File: config.mk
export PLATFORM = ihp-sg13g2
export DESIGN_NAME = mul_div_unit
export DESIGN_NICKNAME = d
export VERILOG_FILES = /design/src/rtl/mul_div_unit.sv
export SDC_FILE = /design/constraint.sdc
export NUM_CORES = 1
export LEC_CHECK = 0
export BUFFER_PORTS_ARGS = -buffer_cell sg13g2_buf_2
export CAP_MARGIN = 10
export CORE_UTILIZATION = 28
export CTS_CLUSTER_SIZE = 7
export DETAILED_ROUTE_END_ITERATION = 8
export PLACE_DENSITY = 0.55
export SYNTH_ARGS = -nofsm -noshare
export SYNTH_HDL_FRONTEND = slang
export SYNTH_SLANG_ARGS = --single-unit
File: constraint.sdc
create_clock -name clk -period 3.04 [get_ports clk]
set_input_delay 0.304 -clock clk [delete_from_list [all_inputs] [get_ports clk]]
set_output_delay 0.304 -clock clk [all_outputs]
set_load 0.02 [all_outputs]
File: src/rtl/mul_div_unit.sv
`default_nettype none
// ============================================================================
//  Module      : mul_div_unit
//  Description : Iterative RV32M multiply/divide unit for the execute stage.
//                Shift-add multiply or restoring divide over XLEN cycles on
//                operand magnitudes, with sign fix-up at completion.
//                Latency is fixed: start sampled at edge k gives done=1 in
//                the cycle after edge k+XLEN.
//  Ports       : clk     - clock, all state on rising edge
//                rst_n   - synchronous active-low reset
//                start   - E-stage holds an M-extension op
//                kill    - abort current op (E-stage flush)
//                funct3  - M-extension operation select
//                srcA    - rs1 operand
//                srcB    - rs2 operand
//                result  - registered result, valid while done=1
//                done    - one-cycle completion pulse
//                busy    - high while iterating
//  Revision    : 1.0 - initial release
// ============================================================================
module mul_div_unit #(
    parameter int XLEN  = 32,
    parameter int CNT_W = 6
) (
    input  logic            clk,
    input  logic            rst_n,
    input  logic            start,
    input  logic            kill,
    input  logic [2:0]      funct3,
    input  logic [XLEN-1:0] srcA,
    input  logic [XLEN-1:0] srcB,
    output logic [XLEN-1:0] result,
    output logic            done,
    output logic            busy
);

    typedef enum logic [1:0] {
        S_IDLE = 2'd0,
        S_BUSY = 2'd1,
        S_DONE = 2'd2
    } state_t;

    localparam logic [2:0] F_MUL    = 3'b000;
    localparam logic [2:0] F_MULH   = 3'b001;
    localparam logic [2:0] F_MULHSU = 3'b010;
    localparam logic [2:0] F_MULHU  = 3'b011;
    localparam logic [2:0] F_DIV    = 3'b100;
    localparam logic [2:0] F_DIVU   = 3'b101;
    localparam logic [2:0] F_REM    = 3'b110;
    localparam logic [2:0] F_REMU   = 3'b111;

    localparam logic [CNT_W-1:0] LAST_CNT = CNT_W'(XLEN - 1);

    // ------------------------------------------------------------------
    // State
    // ------------------------------------------------------------------
    state_t              state_q;
    logic [CNT_W-1:0]    cnt_q;
    logic [2:0]          op_q;
    // Multiply: {partial product high, multiplier shifting out low}.
    // Divide:   {partial remainder, dividend shifting out / quotient in}.
    logic [2*XLEN-1:0]   acc_q;
    logic [XLEN-1:0]     bmag_q;     // multiplicand / divisor magnitude
    logic [XLEN-1:0]     araw_q;     // srcA as latched, for REM by zero
    logic                a_neg_q;
    logic                b_neg_q;
    logic                b_zero_q;
    logic [XLEN-1:0]     result_q;
    logic                done_q;
    logic                busy_q;

    // ------------------------------------------------------------------
    // Operand capture: sign flags and magnitudes
    // ------------------------------------------------------------------
    logic            a_signed;
    logic            b_signed;
    logic            a_neg;
    logic            b_neg;
    logic [XLEN-1:0] a_mag;
    logic [XLEN-1:0] b_mag;

    // MUL yields the same low word either way; treat it as signed.
    assign a_signed = (funct3 != F_MULHU) && (funct3 != F_DIVU) && (funct3 != F_REMU);
    assign b_signed = (funct3 == F_MUL) || (funct3 == F_MULH) ||
                      (funct3 == F_DIV) || (funct3 == F_REM);
    assign a_neg    = a_signed && srcA[XLEN-1];
    assign b_neg    = b_signed && srcB[XLEN-1];
    // -2^(XLEN-1) negates to itself, which is the correct unsigned magnitude.
    assign a_mag    = a_neg ? (-srcA) : srcA;
    assign b_mag    = b_neg ? (-srcB) : srcB;

    // ------------------------------------------------------------------
    // One multiply iteration: conditional add into the high half, then
    // shift the whole accumulator right by one (carry enters at the top).
    // ------------------------------------------------------------------
    logic [XLEN:0]     mul_sum;
    logic [2*XLEN-1:0] mul_next;

    assign mul_sum  = {1'b0, acc_q[2*XLEN-1:XLEN]} +
                      ({1'b0, bmag_q} & {(XLEN+1){acc_q[0]}});
    assign mul_next = {mul_sum, acc_q[XLEN-1:1]};

    // ------------------------------------------------------------------
    // One restoring-divide iteration. The partial remainder is always
    // below the divisor, so the shifted value is below twice the divisor
    // and the top bit of the trial difference is a clean borrow flag.
    // ------------------------------------------------------------------
    logic [XLEN:0]     div_shift;
    logic [XLEN:0]     div_diff;
    logic              div_ge;
    logic [XLEN-1:0]   div_rem;
    logic [2*XLEN-1:0] div_next;

    assign div_shift = {acc_q[2*XLEN-1:XLEN], acc_q[XLEN-1]};
    assign div_diff  = div_shift - {1'b0, bmag_q};
    assign div_ge    = ~div_diff[XLEN];
    assign div_rem   = div_ge ? div_diff[XLEN-1:0] : div_shift[XLEN-1:0];
    assign div_next  = {div_rem, acc_q[XLEN-2:0], div_ge};

    logic [2*XLEN-1:0] acc_d;
    assign acc_d = op_q[2] ? div_next : mul_next;

    // ------------------------------------------------------------------
    // Sign fix-up and result select, applied to the final iteration.
    // The signed overflow case (-2^(XLEN-1) / -1) falls out naturally:
    // magnitudes give quotient 2^(XLEN-1), remainder 0, same signs.
    // ------------------------------------------------------------------
    logic [2*XLEN-1:0] prod_s;
    logic [XLEN-1:0]   quot_s;
    logic [XLEN-1:0]   rem_s;
    logic [XLEN-1:0]   result_d;

    assign prod_s = (a_neg_q ^ b_neg_q) ? (-acc_d) : acc_d;
    assign quot_s = (a_neg_q ^ b_neg_q) ? (-acc_d[XLEN-1:0]) : acc_d[XLEN-1:0];
    assign rem_s  = a_neg_q ? (-acc_d[2*XLEN-1:XLEN]) : acc_d[2*XLEN-1:XLEN];

    always_comb begin
        result_d = '0;
        case (op_q)
            F_MUL:                     result_d = prod_s[XLEN-1:0];
            F_MULH, F_MULHSU, F_MULHU: result_d = prod_s[2*XLEN-1:XLEN];
            F_DIV, F_DIVU:             result_d = b_zero_q ? {XLEN{1'b1}} : quot_s;
            F_REM, F_REMU:             result_d = b_zero_q ? araw_q : rem_s;
            default:                   result_d = '0;
        endcase
    end

    // ------------------------------------------------------------------
    // Control FSM and datapath registers
    // ------------------------------------------------------------------
    always_ff @(posedge clk) begin
        if (!rst_n) begin
            state_q  <= S_IDLE;
            cnt_q    <= '0;
            op_q     <= '0;
            acc_q    <= '0;
            bmag_q   <= '0;
            araw_q   <= '0;
            a_neg_q  <= 1'b0;
            b_neg_q  <= 1'b0;
            b_zero_q <= 1'b0;
            result_q <= '0;
            done_q   <= 1'b0;
            busy_q   <= 1'b0;
        end else begin
            case (state_q)
                S_IDLE: begin
                    done_q <= 1'b0;
                    if (start && !kill) begin
                        op_q     <= funct3;
                        acc_q    <= {{XLEN{1'b0}}, a_mag};
                        bmag_q   <= b_mag;
                        araw_q   <= srcA;
                        a_neg_q  <= a_neg;
                        b_neg_q  <= b_neg;
                        b_zero_q <= (srcB == '0);
                        cnt_q    <= '0;
                        state_q  <= S_BUSY;
                        busy_q   <= 1'b1;
                    end
                end
                S_BUSY: begin
                    if (kill) begin
                        state_q <= S_IDLE;
                        busy_q  <= 1'b0;
                    end else begin
                        acc_q <= acc_d;
                        cnt_q <= cnt_q + 1'b1;
                        if (cnt_q == LAST_CNT) begin
                            result_q <= result_d;
                            state_q  <= S_DONE;
                            busy_q   <= 1'b0;
                            done_q   <= 1'b1;
                        end
                    end
                end
                S_DONE: begin
                    // start is deliberately not re-sampled here.
                    state_q <= S_IDLE;
                    done_q  <= 1'b0;
                    busy_q  <= 1'b0;
                end
                default: begin
                    state_q <= S_IDLE;
                    done_q  <= 1'b0;
                    busy_q  <= 1'b0;
                end
            endcase
        end
    end

    assign result = result_q;
    assign done   = done_q;
    assign busy   = busy_q;

endmodule
`default_nettype wire

==> summary.md <==
| Metric | Value |
|---|---|
| Fillers | `7,981` |
| I/O Pins | `105` |
| Starting Density | `0.281` |
| Routability cong. | `0.488` |
| # Max-Cap Violations | `0` |
| Die span in x | `377 um` |
| Global-route wire length before repair | `143 mm` |
| DP HPWL | `79.2 mm` |
| Cells after DPL | `3,253` |
| Final Util | `0.350` |
| Crit path max-delay cell type | `or4_1` |
| Clk buf depth | `3` |
| Sequential area share after synthesis | `0.262` |
| Ranking of synthesized cells by area | `dfrbpq_1 (26%), xnor2_1 (7.2%), a21oi_1 (7.2%)` |
| Top cell by count, worst path | `buf_1` |
| Worst setup SP type | `flop` |
| Metal4 Usage GRT | `0.00296` |
| #FFs+latches synth | `175` |
| Synth top area share | `0.262` |
| Largest net degree at the start of global routing | `17` |
| Yosys warning total | `1` |
| Skew-Pair Late Insertion Delay | `0.33 ns` |
| Remaining DRCs | `0` |
| Final hold viol count | `0` |
| Arrival time at the worst endpoint | `3.44 ns` |
| Vias in the first global route | `20.2k` |
| Worst EP required | `3.25 ns` |
| Final Cell Area | `0.0406 sq mm` |
| Final hold slack | `0.175 ns` |
| Core ar. | `0.116 sq mm` |
| Peak supply drop | `11.8 mV` |
| Die Area | `0.142 sq mm` |
| Synth-to-Final Area Change | `24.2%` |
| H-Tree Level Count | `5` |
| CTS root buf | `buf_16` |
| Metal2 usage | `0.216` |
| Via Count | `20.5k` |
| Most common cell after layout, fill and taps aside | `buf_1` |
| CTS tree | `built` |
| Post-Syn Area per Cell | `12.2 sq um` |
| ANT cells | `0` |
| Initial antenna violation count | `0` |
| Fraction of layout cells with a size suffix above 1 | `0.112` |
| Row Count | `90` |
| Worst hold-check path type | `primary input to flop` |
| CP top delay family | `buffers and inverters` |
| Worst clock skew | `0.0344 ns` |
| Post-DP Area | `0.0372 sq mm` |
| Kind of critical path | `flop to flop` |
| Status | `finished with violations` |
| CP Max Fanout | `6` |
| CTS Buf Count | `49` |
| Total gr overflow | `0` |
| Most frequent cells in the layout | `buf_1 (604), nor2_1 (297), nand2_1 (269), o21ai_1 (233), a21oi_1 (232)` |
| Synthesized area | `0.0327 sq mm` |
| Rel. slew slack | `0.754` |
| Cell variety after synth | `37` |
| Fmax | `309 MHz` |
| 1st-iter DRT viols | `1,310` |
| WL final | `95.3 mm` |
| Power per cell area | `198 mW/mm^2` |
| Slew Limit Fails | `0` |
| Failing checks | `max-fanout violations, negative setup slack` |
| Slowest stage delay, CP | `0.22 ns` |
| Routed Antenna Nets | `0` |
| Register area | `0.00858 sq mm` |
| GR peak layer | `Metal2` |
| Worst Max-Slew Pin Slew | `0.616 ns` |
| Reg clk slew, reported paths | `0.02 ns` |
| Final Cycle Share | `1.06` |
| Crit path capture type | `flop` |
| RSZ-0062 raised after global routing | `yes` |
| Die H | `377 um` |
| Metal3 usage | `0.136` |
| Synth Instances | `2,670` |
| Max-fanout violation count | `1` |
| Clk sinks | `175` |
| Largest area contributor in the netlist | `dfrbpq_1` |
| Final nets | `3,445` |
| GRT Resource Usage Total | `0.0867` |
| Drt pass-1 iters | `6` |
| Min cycle time layout | `3.23 ns` |
| DR vias/cell | `6.04` |
| Setup violators final | `19` |
| Number of buffer cells added on primary ports | `104` |
| Non-Filler Instances | `3,387` |
| Area occupied by multi-input gates | `0.0211 sq mm` |
| Leakage | `4850 nW` |
| CP bufs+invs | `15` |
| Setup WS post-layout | `-0.195 ns` |
| # Taps | `0` |
| WL per Instance | `28.1 um` |
==> cell usage after synthesis, drive strengths merged <==
cell,n
or2,33
nand2b,49
xnor2,162
nor4,32
or3,21
buf,357
mux2,44
o21ai,233
tiehi,1
dfrbpq,175
nor2,307
nor2b,46
or4,15
nand2,282
and3,18
a22oi,61
and2,33
nand3,74
inv,85
nor3,89
nand4,26
nand3b,17
a221oi,98
a21o,46
a21oi,265
xor2,89
and4,12
==> repair_timing <==
item | CTS | global route
hold endpoints to repair | 0 | 0
hold buffers | 0 | 0
endpoints found under the setup margin | 32 | 36
setup buffers | 38 | 37
gates resized for setup | 33 | 85
pin swaps | 44 | 76
cloned | 0 | 0
==> worst min-delay path, delay by kind of cell <==
family	cells	cell delay, ns
AOI/OAI and AO/OA	1	0.05
buffers and inverters	1	0.07
and+or+nand+nor	1	0.04
==> layer usage <==
layer / wire [um] / share of wire
Metal2: 49400 / 0.52
Metal3: 41200 / 0.43
Metal4: 4640 / 0.049
Metal5: 15 / 0.00016
==> cells by family (layout without fill, tap and decap cells) <==
logic type      count (synthesis)  after routing  share of synthesized area
xor+xnor                      251            251                      0.111
mux                            44             44                     0.0244
buf+inv                       442            985                      0.103
simple gates                 1054           1054                      0.277
flops                         175            175                      0.262
compound gates                703            703                      0.221
other cells                     1            175                   0.000222
==> where the power goes <==
group          internal [mW]  switching (mW)
Sequential              3.23          0.0480
Combinational          0.596           0.845
Clock                   2.35           0.967
==> path summary, 6_finish.rpt <==
check                     startpoint                      end  slack, ns  depth (start not counted)
min                         srcA[21]  araw_q[21]$_SDFFE_PN0P_       0.18                          3
min reg2reg  araw_q[23]$_SDFFE_PN0P_  araw_q[23]$_SDFFE_PN0P_       0.30                          2
max reg2reg   acc_q[32]$_SDFFE_PN0P_  result[28]$_SDFFE_PN0P_      -0.19                         30
max           acc_q[32]$_SDFFE_PN0P_  result[28]$_SDFFE_PN0P_      -0.19                         30
==> sequential cells by signal (all words and copies together), names as in the netlist <==
register / count
b_zero_q: 1
done: 1
b_neg_q: 1
state_q: 2
op_q: 3
acc_q: 64
araw_q: 32
cnt_q: 6
a_neg_q: 1
bmag_q: 32
result: 32
==> cell type report <==
type,count,area share
Multi-Input combinational cell,2052,0.520
Clock inverter,15,0.00201
Tie cell,175,0.0313
Clock buffer,49,0.0548
Inverter,85,0.0114
Timing Repair Buffer,836,0.169
Sequential cell,175,0.211
==> metrics by stage <==
step | TNS (ns) | setup slack, ns | power [mW]
floorplan | -1.63 | -0.187 | 4.18
detailed placement | -4.16 | -0.220 | 4.62
global placement | -2.90 | -0.201 | 4.62
global route | -6.84 | -0.408 | 8.35
CTS | -0.771 | -0.0794 | 8.00
finish | -2.37 | -0.195 | 8.04
Power figures use the tool's default switching activity.
